File: src/rtl/shiftsub_div_pkg.sv
// Shared definitions for the shift/subtract divider: control state encoding
// and the default operand width.
package shiftsub_div_pkg;

    localparam int DEFAULT_N = 8;

    typedef enum logic [1:0] {
        IDLE = 2'd0,
        CALC = 2'd1,
        DONE = 2'd2
    } state_t;

endpackage

File: src/rtl/shiftsub_divider_if.sv
// Request/result bundle of the divider: operands and start from the requester,
// registered results and completion flags back from the divider.
interface shiftsub_divider_if
    import shiftsub_div_pkg::*;
#(
    parameter int N = DEFAULT_N
);

    logic         start;
    logic [N-1:0] dividend_in;
    logic [N-1:0] divisor_in;
    logic         stop;
    logic [N-1:0] quotient_out;
    logic [N-1:0] remainder_out;
    logic         div_by_zero;

    modport master (
        output start, dividend_in, divisor_in,
        input  stop, quotient_out, remainder_out, div_by_zero
    );

    modport slave (
        input  start, dividend_in, divisor_in,
        output stop, quotient_out, remainder_out, div_by_zero
    );

endinterface

File: src/rtl/shiftsub_div_datapath.sv
// Restoring-division datapath: partial remainder, quotient/dividend shift
// register and divisor, plus the combinational result of one step.
module shiftsub_div_datapath
    import shiftsub_div_pkg::*;
#(
    parameter int N = DEFAULT_N
) (
    input  logic         clk,
    input  logic         reset,
    input  logic         load,
    input  logic         step,
    input  logic [N-1:0] dividend,
    input  logic [N-1:0] divisor,
    output logic [N-1:0] q_step,
    output logic [N-1:0] r_step
);

    // The partial remainder is always below the divisor between steps, so its
    // top bit is zero; only the shifted value needs the full N+1 bits.
    logic [N-1:0] r;
    logic [N-1:0] q;
    logic [N-1:0] d;
    logic [N:0]   r_shift;
    logic [N-1:0] r_diff;
    logic         ge;

    always_comb begin
        r_shift = {r, q[N-1]};
        ge      = (r_shift >= {1'b0, d});
        r_diff  = r_shift[N-1:0] - d;
        r_step  = ge ? r_diff : r_shift[N-1:0];
        q_step  = (q << 1) | N'(ge);
    end

    always_ff @(posedge clk) begin
        if (!reset) begin
            r <= '0;
            q <= '0;
            d <= '0;
        end else if (load) begin
            r <= '0;
            q <= dividend;
            d <= divisor;
        end else if (step) begin
            r <= r_step;
            q <= q_step;
        end
    end

endmodule

File: src/rtl/shiftsub_divider.sv
// N-bit unsigned restoring divider: one quotient bit per clock, results
// registered on entry to DONE, divide-by-zero resolved on the accepting edge.
module shiftsub_divider
    import shiftsub_div_pkg::*;
#(
    parameter int N = DEFAULT_N
) (
    input  logic               clk,
    input  logic               reset,
    shiftsub_divider_if.slave  bus
);

    localparam int CW = $clog2(N + 1);

    state_t       state;
    state_t       next_state;
    logic [CW-1:0] cnt;
    logic         load;
    logic         step;
    logic         capture;
    logic         zero_div;
    logic         last_step;
    logic [N-1:0] q_step;
    logic [N-1:0] r_step;

    shiftsub_div_datapath #(.N(N)) u_datapath (
        .clk      (clk),
        .reset    (reset),
        .load     (load),
        .step     (step),
        .dividend (bus.dividend_in),
        .divisor  (bus.divisor_in),
        .q_step   (q_step),
        .r_step   (r_step)
    );

    assign last_step = (cnt == CW'(N - 1));

    always_comb begin
        next_state = state;
        load       = 1'b0;
        step       = 1'b0;
        capture    = 1'b0;
        zero_div   = 1'b0;
        unique case (state)
            IDLE, DONE: begin
                if (bus.start) begin
                    load = 1'b1;
                    if (bus.divisor_in == '0) begin
                        zero_div   = 1'b1;
                        next_state = DONE;
                    end else begin
                        next_state = CALC;
                    end
                end
            end
            CALC: begin
                step = 1'b1;
                if (last_step) begin
                    capture    = 1'b1;
                    next_state = DONE;
                end
            end
            default: next_state = IDLE;
        endcase
    end

    always_ff @(posedge clk) begin
        if (!reset) begin
            state             <= IDLE;
            cnt               <= '0;
            bus.stop          <= 1'b0;
            bus.quotient_out  <= '0;
            bus.remainder_out <= '0;
            bus.div_by_zero   <= 1'b0;
        end else begin
            state    <= next_state;
            bus.stop <= (next_state == DONE);
            if (load) begin
                cnt <= '0;
            end else if (step) begin
                cnt <= cnt + CW'(1);
            end
            // Results move only when DONE is entered; they hold through CALC.
            if (capture) begin
                bus.quotient_out  <= q_step;
                bus.remainder_out <= r_step;
                bus.div_by_zero   <= 1'b0;
            end else if (zero_div) begin
                bus.quotient_out  <= '1;
                bus.remainder_out <= bus.dividend_in;
                bus.div_by_zero   <= 1'b1;
            end
        end
    end

endmodule

File: src/flat_wrapper.sv
// flat-port wrapper written by rule: the top's interface ports become plain ports
module shiftsub_divider_flat import shiftsub_div_pkg::*;
#(
    parameter int N = DEFAULT_N
)
  (clk, reset, bus_start, bus_dividend_in, bus_divisor_in, bus_stop, bus_quotient_out, bus_remainder_out, bus_div_by_zero);
  shiftsub_divider_if #(.N(N)) bus_i ();
  input  logic clk;
  input  logic reset;
  input wire logic [$bits(bus_i.start)-1:0] bus_start;
  input wire logic [$bits(bus_i.dividend_in)-1:0] bus_dividend_in;
  input wire logic [$bits(bus_i.divisor_in)-1:0] bus_divisor_in;
  output wire logic [$bits(bus_i.stop)-1:0] bus_stop;
  output wire logic [$bits(bus_i.quotient_out)-1:0] bus_quotient_out;
  output wire logic [$bits(bus_i.remainder_out)-1:0] bus_remainder_out;
  output wire logic [$bits(bus_i.div_by_zero)-1:0] bus_div_by_zero;
  assign bus_i.start = bus_start;
  assign bus_i.dividend_in = bus_dividend_in;
  assign bus_i.divisor_in = bus_divisor_in;
  assign bus_stop = bus_i.stop;
  assign bus_quotient_out = bus_i.quotient_out;
  assign bus_remainder_out = bus_i.remainder_out;
  assign bus_div_by_zero = bus_i.div_by_zero;
  shiftsub_divider #(.N(N)) u_core (.clk(clk), .reset(reset), .bus(bus_i));
endmodule
File: config.mk
export PLATFORM = asap7
export DESIGN_NAME = shiftsub_divider_flat
export DESIGN_NICKNAME = d
export VERILOG_FILES = /design/src/rtl/shiftsub_div_pkg.sv /design/src/rtl/shiftsub_divider_if.sv /design/src/rtl/shiftsub_div_datapath.sv /design/src/rtl/shiftsub_divider.sv /design/src/flat_wrapper.sv
export SDC_FILE = /design/constraint.sdc
export NUM_CORES = 1
export LEC_CHECK = 0
export BUFFER_PORTS_ARGS = -buffer_cell BUFx4_ASAP7_75t_R
export CAP_MARGIN = 15
export CORE_ASPECT_RATIO = 0.7
export CORE_UTILIZATION = 60
export CORNER = WC
export CTS_CLUSTER_SIZE = 10
export DETAILED_ROUTE_END_ITERATION = 8
export PLACE_DENSITY = 0.88
export SLEW_MARGIN = 15
export SYNTH_ARGS = -nofsm -noshare
export SYNTH_HDL_FRONTEND = slang
export SYNTH_SLANG_ARGS = --single-unit
File: constraint.sdc
# times in ps, capacitances in fF
create_clock -name clk -period 1020 [get_ports clk]
set_clock_uncertainty 10 [all_clocks]
set_input_delay 102 -clock clk [delete_from_list [all_inputs] [get_ports clk]]
set_output_delay 102 -clock clk [all_outputs]
set_load 1 [all_outputs]
==> results of run 1 <==
cell usage in the layout (no fill, tap or decap), types with 3 or more instances in the layout:
cell | synthesis | layout
XNOR2x2 | 9 | 9
NAND2x1 | 18 | 18
AO32x1 | 3 | 3
INVx1 | 46 | 46
OR3x1 | 17 | 17
OA211x2 | 18 | 18
INVx3 | 1 | 3
OR4x1 | 3 | 3
AOI22x1 | 4 | 4
AOI21x1 | 3 | 3
AND3x1 | 22 | 22
AO221x1 | 15 | 15
OR2x2 | 5 | 5
BUFx2 | 28 | 8
AO22x1 | 13 | 13
DFFHQNx1 | 47 | 47
AND2x2 | 13 | 13
BUFx4 | 0 | 36
OA21x2 | 15 | 15
AND4x1 | 14 | 14
XOR2x2 | 3 | 3
layout make-up:
cell class	count	area share
Sequential cell	47	0.320
Multi-Input combinational cell	192	0.496
Inverter	47	0.0487
Timing Repair Buffer	38	0.0892
Clock buffer	6	0.0102
Tap cell	48	0.0327
Clock inverter	2	0.00341
cell usage after synthesis, drive strengths merged:
library cell  number  share of area
NOR3               1         0.0041
NAND2             19          0.044
BUF               31          0.061
OR3               17          0.038
OR5                1         0.0030
AO21               2         0.0044
AND3              22          0.049
MAJ                1         0.0033
OR4                3         0.0078
OR2                5          0.011
AND2              13          0.029
AND5               1         0.0030
AOI21              3         0.0089
NOR2               4          0.012
AO22              13          0.043
AO221             15          0.056
FA                 1         0.0052
AO32               3         0.0089
INV               47          0.053
AND4              15          0.039
XOR2               3          0.012
OA22               1         0.0037
OAI21              2         0.0059
OA21              15          0.039
DFFHQN            47           0.35
OA211             18          0.053
AOI22              4          0.015
XNOR2              9          0.037
AOI211             1         0.0044
where the power goes:
group	internal, mW	total (mW)	leakage (nW)	switching (mW)
clock	0.00541	0.0197	7.78	0.0143
combinational	0.0132	0.0271	416	0.0135
sequential	0.0454	0.0481	124	0.00250
total	0.0640	0.0948	548	0.0303
worst max-delay path by stage:
stage	depth (start not counted)	slack (ps)	to	startpoint
after floorplan	10	554	u_core.u_datapath.r[6]$_SDFFE_PP0P_	u_core.u_datapath.d[0]$_SDFFE_PN0P_
after global placement	7	499	u_core.bus.remainder_out[0]$_SDFFE_PN0P_	bus_divisor_in[1]
after detailed placement	7	493	u_core.bus.remainder_out[7]$_SDFFE_PN0P_	bus_divisor_in[1]
after CTS	5	484	u_core.bus.remainder_out[7]$_SDFFE_PN0P_	u_core.state[0]$_SDFF_PN0_
after global routing	5	460	u_core.bus.remainder_out[7]$_SDFFE_PN0P_	u_core.state[0]$_SDFF_PN0_
final	5	474	u_core.bus.remainder_out[7]$_SDFFE_PN0P_	u_core.state[0]$_SDFF_PN0_
flip-flops by register name (all words and copies together) (netlist names):
name / cells
u_core.state: 2
u_core.u_datapath.q: 8
u_core.bus.div_by_zero: 1
u_core.u_datapath.d: 8
u_core.bus.quotient_out: 8
u_core.bus.remainder_out: 8
u_core.cnt: 4
u_core.u_datapath.r: 8
stage by stage:
step	instances	worst slack (ps)	total power, mW	hold slack (ps)
6_report	380	474	0.0948	54.6
2_1_floorplan	317	554	0.0742	88.8
3_5_place_dp	372	493	0.0767	91.8
3_3_place_gp	372	499	0.0764	92.3
5_1_grt	380	460	0.0975	47.8
4_1_cts	380	484	0.0944	55.5
per-layer routing:
layer	track usage	share of wire	vias up
M1	-	-	1131
M2	0.226	0.37	1530
M3	0.174	0.46	215
M4	0.0310	0.13	28
M5	0.0240	0.025	0
M6	0	0	0
M7	0	0	-
worst max-delay path, delay by kind of cell, from the launching register on:
family	cells	cell delay [ps]
simple gates	3	269
compound gates	2	89
flops	1	146
logic make-up (layout without fill, tap and decap cells):
| kind of cell | after synthesis | in the layout | share of synthesized area |
|---|---|---|---|
| simple gates | 101 | 101 | 0.239 |
| buf+inv | 78 | 93 | 0.114 |
| compound gates | 77 | 77 | 0.242 |
| flops | 47 | 47 | 0.348 |
| xor+xnor | 12 | 12 | 0.0489 |
| fa+ha+maj | 2 | 2 | 0.00851 |
==> reports/qor.yml, run 1 <==
timing:
  setup_viol: 0
  rsz0062_at_grt: "no"
  setup_tns_ps: 0
  final_hold_viol_count: 0
  finalCriticalPeriod_ps: 546
  fin_crit_sh: 0.535
  drv_slew: 0
  tightest_slew_ps: 194
  timing.fmax_ghz: 1.83
  slew_headroom: 0.395
floorplan:
  core_um2: 62.3
  die_w_um: 11.7
  dieArea_um2: 103
  die_h_um: 8.78
  row_count: 24
  start_util: 0.632
  io_pins: 37
drt:
  drtPass1Iterations: 4
  wl_m2_um: 283
  drc: 0
  vias_per_cell: 7.64
  vias: 2904
  routedWlPerCell_um: 1.99
  wl_m3_um: 352
  drtAntennaViolNets: 0
  drt-total-wl_um: 757
  dr.first_iter.drc_count: 87
  wl_m4_um: 102
yosys:
  yosys_warnings: 1
  yosysUniqueCellTypes: 36
  ys_seq_elements: 47
  syn_inst: 317
  syn_area_per_cell_um2: 0.124
  syn-cell-area_um2: 39.4
  yosysSeqAreaShare: 0.348
  syn-num-nets: 337
clocking:
  cts.sinks: 47
  worstSkewPairLatency_ps: 88
  clk_path_buf_depth: 2
  hold_buffers: 0
  clkTransAtPathRegs_ps: 69
  cts-resized-gates: 0
  cts_tree: "done"
  clock-root-buffer: "BUFx2"
  h-tree-depth: 2
  cts_buffers: 5
  cts_setup_buffers: 0
setup_path:
  required_ps: 1075
  reg2reg_slack_ps: 474
  worstPathCellList: "NAND2x2 > NOR2x2 > NOR2x2 > AO22x1 > AO221x1"
  critPathMostFrequentCell: "NOR2x2"
  slowest_delay_ps: 146
  endpoint_kind: "flop"
  timing.rr.end: "u_core.bus.remainder_out[7]$_SDFFE_PN0P_"
  r2r_cells: 5
  start_kind: "flop"
  slowest_stage: "DFFHQNx1"
  cp_max_fo: 28
  worstPathArrival_ps: 601
  worst-setup-path-type: "flop to flop"
  rr_startpoint: "u_core.state[0]$_SDFF_PN0_"
pwr:
  power_leakage_nw: 548
  powerDensity_nw_per_um2: 2220
  vdd_ir_drop_max_mv: 0.720
hold_path:
  hold_end: "u_core.u_datapath.d[6]$_SDFFE_PN0P_"
  worst_hold_path_type: "primary input to flop"
  hp-start: "bus_divisor_in[6]"
  worstHoldPathCells: 2
flow_run:
  cap_violations: 0
grt:
  grt_pass1_wl_mm: 1.24
  grt_overflow: 0
  grt_pass1_vias: 2657
  grt_max_degree: 41
  grt_util_all_layers: 0.0936
place:
  globalplace.congestion: 0.534
  port-buffer-count: 36
  placed_area_um2: 42.2
  hpwl_um: 557
cells_and_area:
  drive_above_1_share: 0.349
  post-route-util: 0.687
  ff_latch_area_um2: 13.7
  syn_to_final_growth_pct: 8.66
  n_antenna_cell: 0
  final_area_um2: 42.8
  multi_input_area_um2: 21.2
  nets: 351
  fill_cells: 339
outcome:
  status: "finished clean"
Note: power is estimated with default switching activity, not from simulation.
==> run 2: changes to the inputs <==
--- a/config.mk
+++ b/config.mk
@@ -8,11 +8,11 @@
 export BUFFER_PORTS_ARGS = -buffer_cell BUFx4_ASAP7_75t_R
 export CAP_MARGIN = 15
 export CORE_ASPECT_RATIO = 0.7
-export CORE_UTILIZATION = 60
+export CORE_UTILIZATION = 53
 export CORNER = WC
 export CTS_CLUSTER_SIZE = 10
 export DETAILED_ROUTE_END_ITERATION = 8
-export PLACE_DENSITY = 0.88
+export PLACE_DENSITY = 0.83
 export SLEW_MARGIN = 15
 export SYNTH_ARGS = -nofsm -noshare
 export SYNTH_HDL_FRONTEND = slang
==> constraint.sdc (replaced) <==
# times in ps, capacitances in fF
create_clock -name clk -period 490 [get_ports clk]
set_clock_uncertainty 10 [all_clocks]
set_input_delay 49 -clock clk [delete_from_list [all_inputs] [get_ports clk]]
set_output_delay 49 -clock clk [all_outputs]
set_load 1 [all_outputs]
==> run 2 against run 1 <==
Wire length is 0.66% higher. Global-route usage decreased by 0.95 points. Critical path depth grew 4. Final cell count grew 3.9%. Clock-buffer cell count stayed put. Clock power up 94%. Worst setup slack worse by 450 ps. Flip-flop and latch count unchanged. Via count is 2.7% higher.
==> reports/qor.yml, run 2 (synthesis results as in run 1) <==
setup_path:
  worst-setup-path-type: "flop to flop"
  critPathMostFrequentCell: "AND2x2"
  worstPathCellList: "INVx1 > AND2x2 > FAx1 > AO21x1 > AO221x1 > AND2x2 > XNOR2x2 > NAND2x1 > AO32x1"
  start_kind: "flop"
  endpoint_kind: "flop"
  required_ps: 542  # -534 ps
  cp_max_fo: 4  # -86%
  slowest_delay_ps: 93  # -53 ps
  worstPathArrival_ps: 520  # -82 ps
  slowest_stage: "DFFHQNx1"
cells_and_area:
  final_common_cell: "DFFHQNx1"
  drive_above_1_share: 0.370  # +0.0209
  mostFrequentLayoutCells: "DFFHQNx1 (47), INVx1 (46), BUFx4 (36), AND3x1 (22), BUFx2 (20)"
  n_antenna_cell: 0  # unchanged
  syn_to_final_growth_pct: 11.0
  final_area_um2: 43.7  # +2.1%
  nets: 363  # +3.4%
timing:
  tightest_slew_ps: 166  # -27.3 ps
  setup_tns_ps: 0  # unchanged
  setup_slack_ps: 21.9  # -452 ps
  final_hold_viol_count: 0  # unchanged
  whs_ps: 5.61  # -49.0 ps
  fin_crit_sh: 0.955  # +0.420
  drv_slew: 0  # unchanged
  slew_headroom: 0.480  # +0.0852
  timing.fmax_ghz: 2.14  # +17%
  finalCriticalPeriod_ps: 468  # -78.0 ps
  rsz0062_at_grt: "no"
  setup_viol: 0  # unchanged
pwr:
  power_leakage_nw: 563  # +2.8%
  p_clk_frac: 0.195  # -0.013
  vdd_ir_drop_max_mv: 1.70  # +140%
  power_frac_seq: 0.502  # -0.005
  powerDensity_nw_per_um2: 4480  # +100%
  power_switching_share: 0.315  # -0.00451
  p_int_mw: 0.134  # +110%
  switchingPower_mw: 0.0618  # +100%
  total_power_mw: 0.196  # +110%
  p_comb_frac: 0.303  # +0.017
outcome:
  status: "finished clean"
place:
  placed_area_um2: 43.2  # +2.3%
  port-buffer-count: 36  # unchanged
  hpwl_um: 569  # +2.1%
  pre_cts_slack_ps: 21.8  # -471 ps
  globalplace.congestion: 0.538  # +0.73%
clocking:
  clock-root-buffer: "BUFx2"
  cts.sinks: 47  # unchanged
  cts_tree: "done"
  worstSkewPairLatency_ps: 84  # -4 ps
  cts-resized-gates: 0  # unchanged
  h-tree-depth: 2  # unchanged
  cts_buffers: 5  # unchanged
  clkTransAtPathRegs_ps: 64  # -4 ps
  clk_path_buf_depth: 2  # unchanged
drt:
  drtAntennaViolNets: 0  # unchanged
  drtPass1Iterations: 4  # unchanged
  drc: 0  # unchanged
  wl_m2_um: 315  # +11%
  vias: 2983  # +2.7%
  drt-total-wl_um: 762  # +0.66%
  vias_per_cell: 7.55  # -1.2%
  routedWlPerCell_um: 1.93  # -3.2%
  wl_m4_um: 92  # -9.8%
  dr.first_iter.drc_count: 131  # +51%
  wl_m3_um: 337  # -4.3%
floorplan:
  start_util: 0.547  # -0.0855
  dieArea_um2: 113  # +11%
  row_count: 26  # +8.3%
  io_pins: 37  # unchanged
  core_um2: 72.0  # +16%
  die_w_um: 12.3  # +5.3%
  die_h_um: 9.21  # +4.9%
grt:
  grt_overflow: 0  # unchanged
  grt_pass1_wl_mm: 1.25  # +0.73%
  grt_max_degree: 41  # unchanged
  grt_util_all_layers: 0.0841  # -0.00950
  grt_pass1_vias: 2705  # +1.8%
hold_path:
  worst_hold_path_type: "primary input to flop"
flow_run:
  cap_violations: 0  # unchanged
-- run 2: changes by cell type in the layout (fill, tap and decap cells not counted) --
| cell | delta |
|---|---|
| BUFx2 | +12 |
| INVx3 | -1 |
-- run 2: worst paths after layout --
check        slack (ps)                                       to  cells past startpoint                                    start
min reg2reg          92  u_core.bus.quotient_out[5]$_SDFFE_PN0P_                      2  u_core.bus.quotient_out[5]$_SDFFE_PN0P_
max                  22      u_core.u_datapath.r[6]$_SDFFE_PP0P_                      9      u_core.u_datapath.d[0]$_SDFFE_PN0P_
max reg2reg          22      u_core.u_datapath.r[6]$_SDFFE_PP0P_                      9      u_core.u_datapath.d[0]$_SDFFE_PN0P_
min                   6      u_core.u_datapath.d[6]$_SDFFE_PN0P_                      2                        bus_divisor_in[6]
-- run 2: critical path: cells and delay by family, from the launching register on --
kind	cells	cell delay [ps]
buffers and inverters	1	26
adder cells (fa/ha/maj)	1	46
AND/OR/NAND/NOR	3	89
AO/OA/AOI/OAI	3	127
flip-flops	1	92
XOR/XNOR	1	54
-- run 2: metal layers --
layer	GRT usage	share of wire	up-vias
M1	-	-	1154
M2	0.212	0.41	1602
M3	0.153	0.44	203
M4	0.0263	0.12	24
M5	0.0179	0.021	0
M6	0	0	0
M7	0	0	-
-- run 2: what timing repair did --
| item | in CTS | in global routing |
|---|---|---|
| setup endpoints to repair | 0 | 1 |
| setup buffers | 0 | 0 |
| hold buffers | 0 | 0 |
-- run 2: area by class of cell --
cell class	count	area, µm²
clock inverters	1	0.0729
flip-flops and latches	47	13.7
inverters	47	2.08
clock buffers	6	0.437
repair buffers	50	4.69
well taps	52	1.52
fillers	385	28.3
multi-input cells	192	21.2
-- run 2: through the flow --
step,cells,util
floorplan,317,-
global placement,388,0.600
detailed placement,388,0.600
CTS,395,0.607
global route,395,0.607
finish,395,0.607
-- run 2: power groups by stage --
stage / Sequential, mW / Combinational, mW / Clock, mW
after floorplan: 0.102 / 0.0520 / 0
after global placement: 0.102 / 0.0584 / 0
after detailed placement: 0.102 / 0.0590 / 0
after CTS: 0.0984 / 0.0592 / 0.0383
after global routing: 0.0987 / 0.0623 / 0.0406
final: 0.0984 / 0.0594 / 0.0382
==> run 3: changes to the inputs <==
--- a/config.mk
+++ b/config.mk
@@ -5,6 +5,7 @@
 export SDC_FILE = /design/constraint.sdc
 export NUM_CORES = 1
 export LEC_CHECK = 0
+export ABC_AREA = 1
 export BUFFER_PORTS_ARGS = -buffer_cell BUFx4_ASAP7_75t_R
 export CAP_MARGIN = 15
 export CORE_ASPECT_RATIO = 0.7
==> run 3 against run 2 <==
First-iteration DRC count fell by 42%. Clock power rose by 53%. Final cell count rose by 13%. Non-clock buffer count rose by 14. Global-route usage barely moved. Critical endpoint is now u_core.bus.remainder_out[4]$_SDFFE_PN0P_.
==> reports/qor.yml, run 3 <==
outcome:
  status: "finished clean"
timing:
  setup_tns_ps: 0  # unchanged
  drv_slew: 0  # unchanged
  fin_crit_sh: 0.957  # +0.00167
  setup_slack_ps: 21.1  # -0.820 ps
  setup_viol: 0  # unchanged
  finalCriticalPeriod_ps: 469  # +0.820 ps
  slew_headroom: 0.496  # +0.0158
  tightest_slew_ps: 161  # -5.07 ps
  rsz0062_at_grt: "no"
  final_hold_viol_count: 0  # unchanged
  timing.fmax_ghz: 2.13  # -0.17%
floorplan:
  io_pins: 37  # unchanged
  die_h_um: 9.41  # +2.2%
  core_um2: 76.8  # +6.6%
  dieArea_um2: 118  # +4.5%
  die_w_um: 12.6  # +2.3%
  start_util: 0.542  # -0.00508
  row_count: 27  # +3.8%
setup_path:
  worst-setup-path-type: "flop to flop"
  required_ps: 546  # +4 ps
  cp_max_fo: 17  # +13
  worstPathArrival_ps: 525  # +5 ps
  endpoint_kind: "flop"
  start_kind: "flop"
yosys:
  syn_inst: 337  # +6.3%
  yosys_warnings: 1  # unchanged
  async_flop_share: 0  # unchanged
  yosys.area.top_type: "DFFHQNx1"
  ys.flop_type: "DFFHQNx1"
  synth_top_area_frac: 0.329  # -0.0184
  syn-num-nets: 357  # +5.9%
  syn_area_per_cell_um2: 0.123  # -0.68%
  syn-cell-area_um2: 41.6  # +5.6%
  yosysMostFrequentCell: "INVx1"
  ys_seq_elements: 47  # unchanged
  synthTopCellsByCount: "INVx1 (54), DFFHQNx1 (47), NOR2x1 (29), AOI21x1 (27), NAND2x1 (24)"
  yosysSeqAreaShare: 0.329  # -0.0184
  yosysUniqueCellTypes: 29  # -19%
  synthTopCellsByArea: "DFFHQNx1 (33%), AOI21x1 (7.6%), OAI21x1 (6.4%)"
drt:
  vias: 2962  # -0.70%
  drtPass1Iterations: 3  # -1
  routedWlPerCell_um: 1.75  # -9.3%
  drtAntennaViolNets: 0  # unchanged
  drt-total-wl_um: 779  # +2.2%
  dr.first_iter.drc_count: 76  # -42%
  drc: 0  # unchanged
  vias_per_cell: 6.66  # -12%
grt:
  grt.m2_usage: 0.204  # -0.00855
  grt_util_all_layers: 0.0836  # -0.000445
  grt_overflow: 0  # unchanged
  grt_util_m4: 0.0245  # -0.00178
  grt_pass1_vias: 2850  # +5.4%
  grt_pass1_wl_mm: 1.30  # +4.2%
  grt_max_degree: 20  # -51%
  top_usage_layer: "M2"
  grt_use_m3: 0.160  # +0.00630
place:
  pre_cts_slack_ps: 22.0  # +0.184 ps
  hpwl_um: 622  # +9.3%
  port-buffer-count: 36  # unchanged
  placed_area_um2: 46.3  # +7.1%
  globalplace.congestion: 0.556  # +3.4%
clocking:
  cts_buffers: 5  # unchanged
  clk_path_buf_depth: 2  # unchanged
  clkTransAtPathRegs_ps: 76  # +12 ps
  cts.sinks: 47  # unchanged
  worstSkewPairLatency_ps: 89  # +5 ps
  clock-root-buffer: "BUFx2"
  cts_tree: "done"
  h-tree-depth: 2  # unchanged
pwr:
  powerDensity_nw_per_um2: 4720  # +5.2%
  total_power_mw: 0.230  # +17%
  power_leakage_nw: 617  # +9.6%
  vdd_ir_drop_max_mv: 2.24  # +32%
cells_and_area:
  n_antenna_cell: 0  # unchanged
  final_common_cell: "INVx1"
  final_area_um2: 48.7  # +11%
  syn_to_final_growth_pct: 17.0
  drive_above_1_share: 0.332  # -0.0378
  nets: 410  # +13%
  mostFrequentLayoutCells: "INVx1 (54), DFFHQNx1 (47), BUFx4 (36), BUFx2 (31), NOR2x1 (29)"
flow_run:
  cap_violations: 0  # unchanged
hold_path:
  worst_hold_path_type: "primary input to flop"
-- run 3: cell types whose count changed in the layout (fill, tap and decap cells not counted), sizes merged, moves of 8 or more --
| cell | previous run | this run |
|---|---|---|
| AOI221 | 0 | 8 |
| INV | 48 | 61 |
| OA211 | 18 | 4 |
| BUF | 56 | 70 |
| AO22 | 13 | 1 |
| NOR2 | 4 | 34 |
| AO21 | 2 | 18 |
| AOI21 | 3 | 27 |
| AND4 | 15 | 0 |
| AND3 | 22 | 14 |
| OAI21 | 2 | 23 |
| OR3 | 17 | 1 |
| AO221 | 15 | 0 |
-- run 3: worst paths after layout --
| path | depth (start not counted) | from | slack [ps] | end |
|---|---|---|---|---|
| max | 10 | u_core.state[1]$_SDFF_PN0_ | 21 | u_core.bus.remainder_out[4]$_SDFFE_PN0P_ |
| min | 3 | reset | 8 | u_core.u_datapath.q[2]$_SDFFE_PN0P_ |
| max reg2reg | 10 | u_core.state[1]$_SDFF_PN0_ | 21 | u_core.bus.remainder_out[4]$_SDFFE_PN0P_ |
| min reg2reg | 1 | u_core.bus.quotient_out[4]$_SDFFE_PN0P_ | 76 | u_core.bus.quotient_out[4]$_SDFFE_PN0P_ |
-- run 3: power by group --
part | leakage [nW] | switching [mW] | internal (mW)
registers | 124 | 0.00495 | 0.0949
logic | 475 | 0.0401 | 0.0307
clock network | 17.6 | 0.0318 | 0.0265
total | 617 | 0.0769 | 0.152
-- run 3: metrics by stage --
stage	utilization	cells	hold WS (ps)
floorplan	-	337	52.7
global placement	0.603	421	76.5
detailed placement	0.603	421	76.8
CTS	0.631	442	3.83
global route	0.634	445	4.43
finish	0.634	445	7.67
-- run 3: cells by family after synthesis --
group                      after synthesis  synth area share
DFF                                     47             0.329
xor gates and xnor gates                14            0.0543
and+or+nand+nor                         88             0.198
buffers and inverters                   78             0.101
AOI/OAI and AO/OA                      109             0.312
adders and majority gates                1           0.00491
-- run 3: layout make-up --
| class | instances | area (µm²) |
|---|---|---|
| fill | 407 | 28.1 |
| multi-input combinational | 212 | 23.7 |
| clock inverter | 2 | 0.394 |
| timing repair buffer | 64 | 5.77 |
| clock buffer | 6 | 0.802 |
| tap | 54 | 1.57 |
| sequential | 47 | 13.7 |
| inverter | 60 | 2.73 |
-- run 3: critical path, cell delays in order (launching register included) --
cell and delay, ps:
DFFHQNx1 106, INVx3 23, NOR2x2 18, INVx2 43
NOR2x2 30, INVx2 24, NOR2x2 40, NOR2x2 70
AO21x1 46, INVx1 16, AOI21x1 16
-- run 3: timing repair --
action                                  CTS  global route
resized for setup                         0             2
endpoints found under the setup margin    0            14
setup buffers                             0             2
hold endpoints to repair                 13             1
hold buffers                             13             1
-- run 3: per-layer routing --
layer,vias to the layer above,wire length (µm)
M1,1195,-
M2,1596,329
M3,147,357
M4,24,76
M5,0,16
M6,0,0
M7,-,0
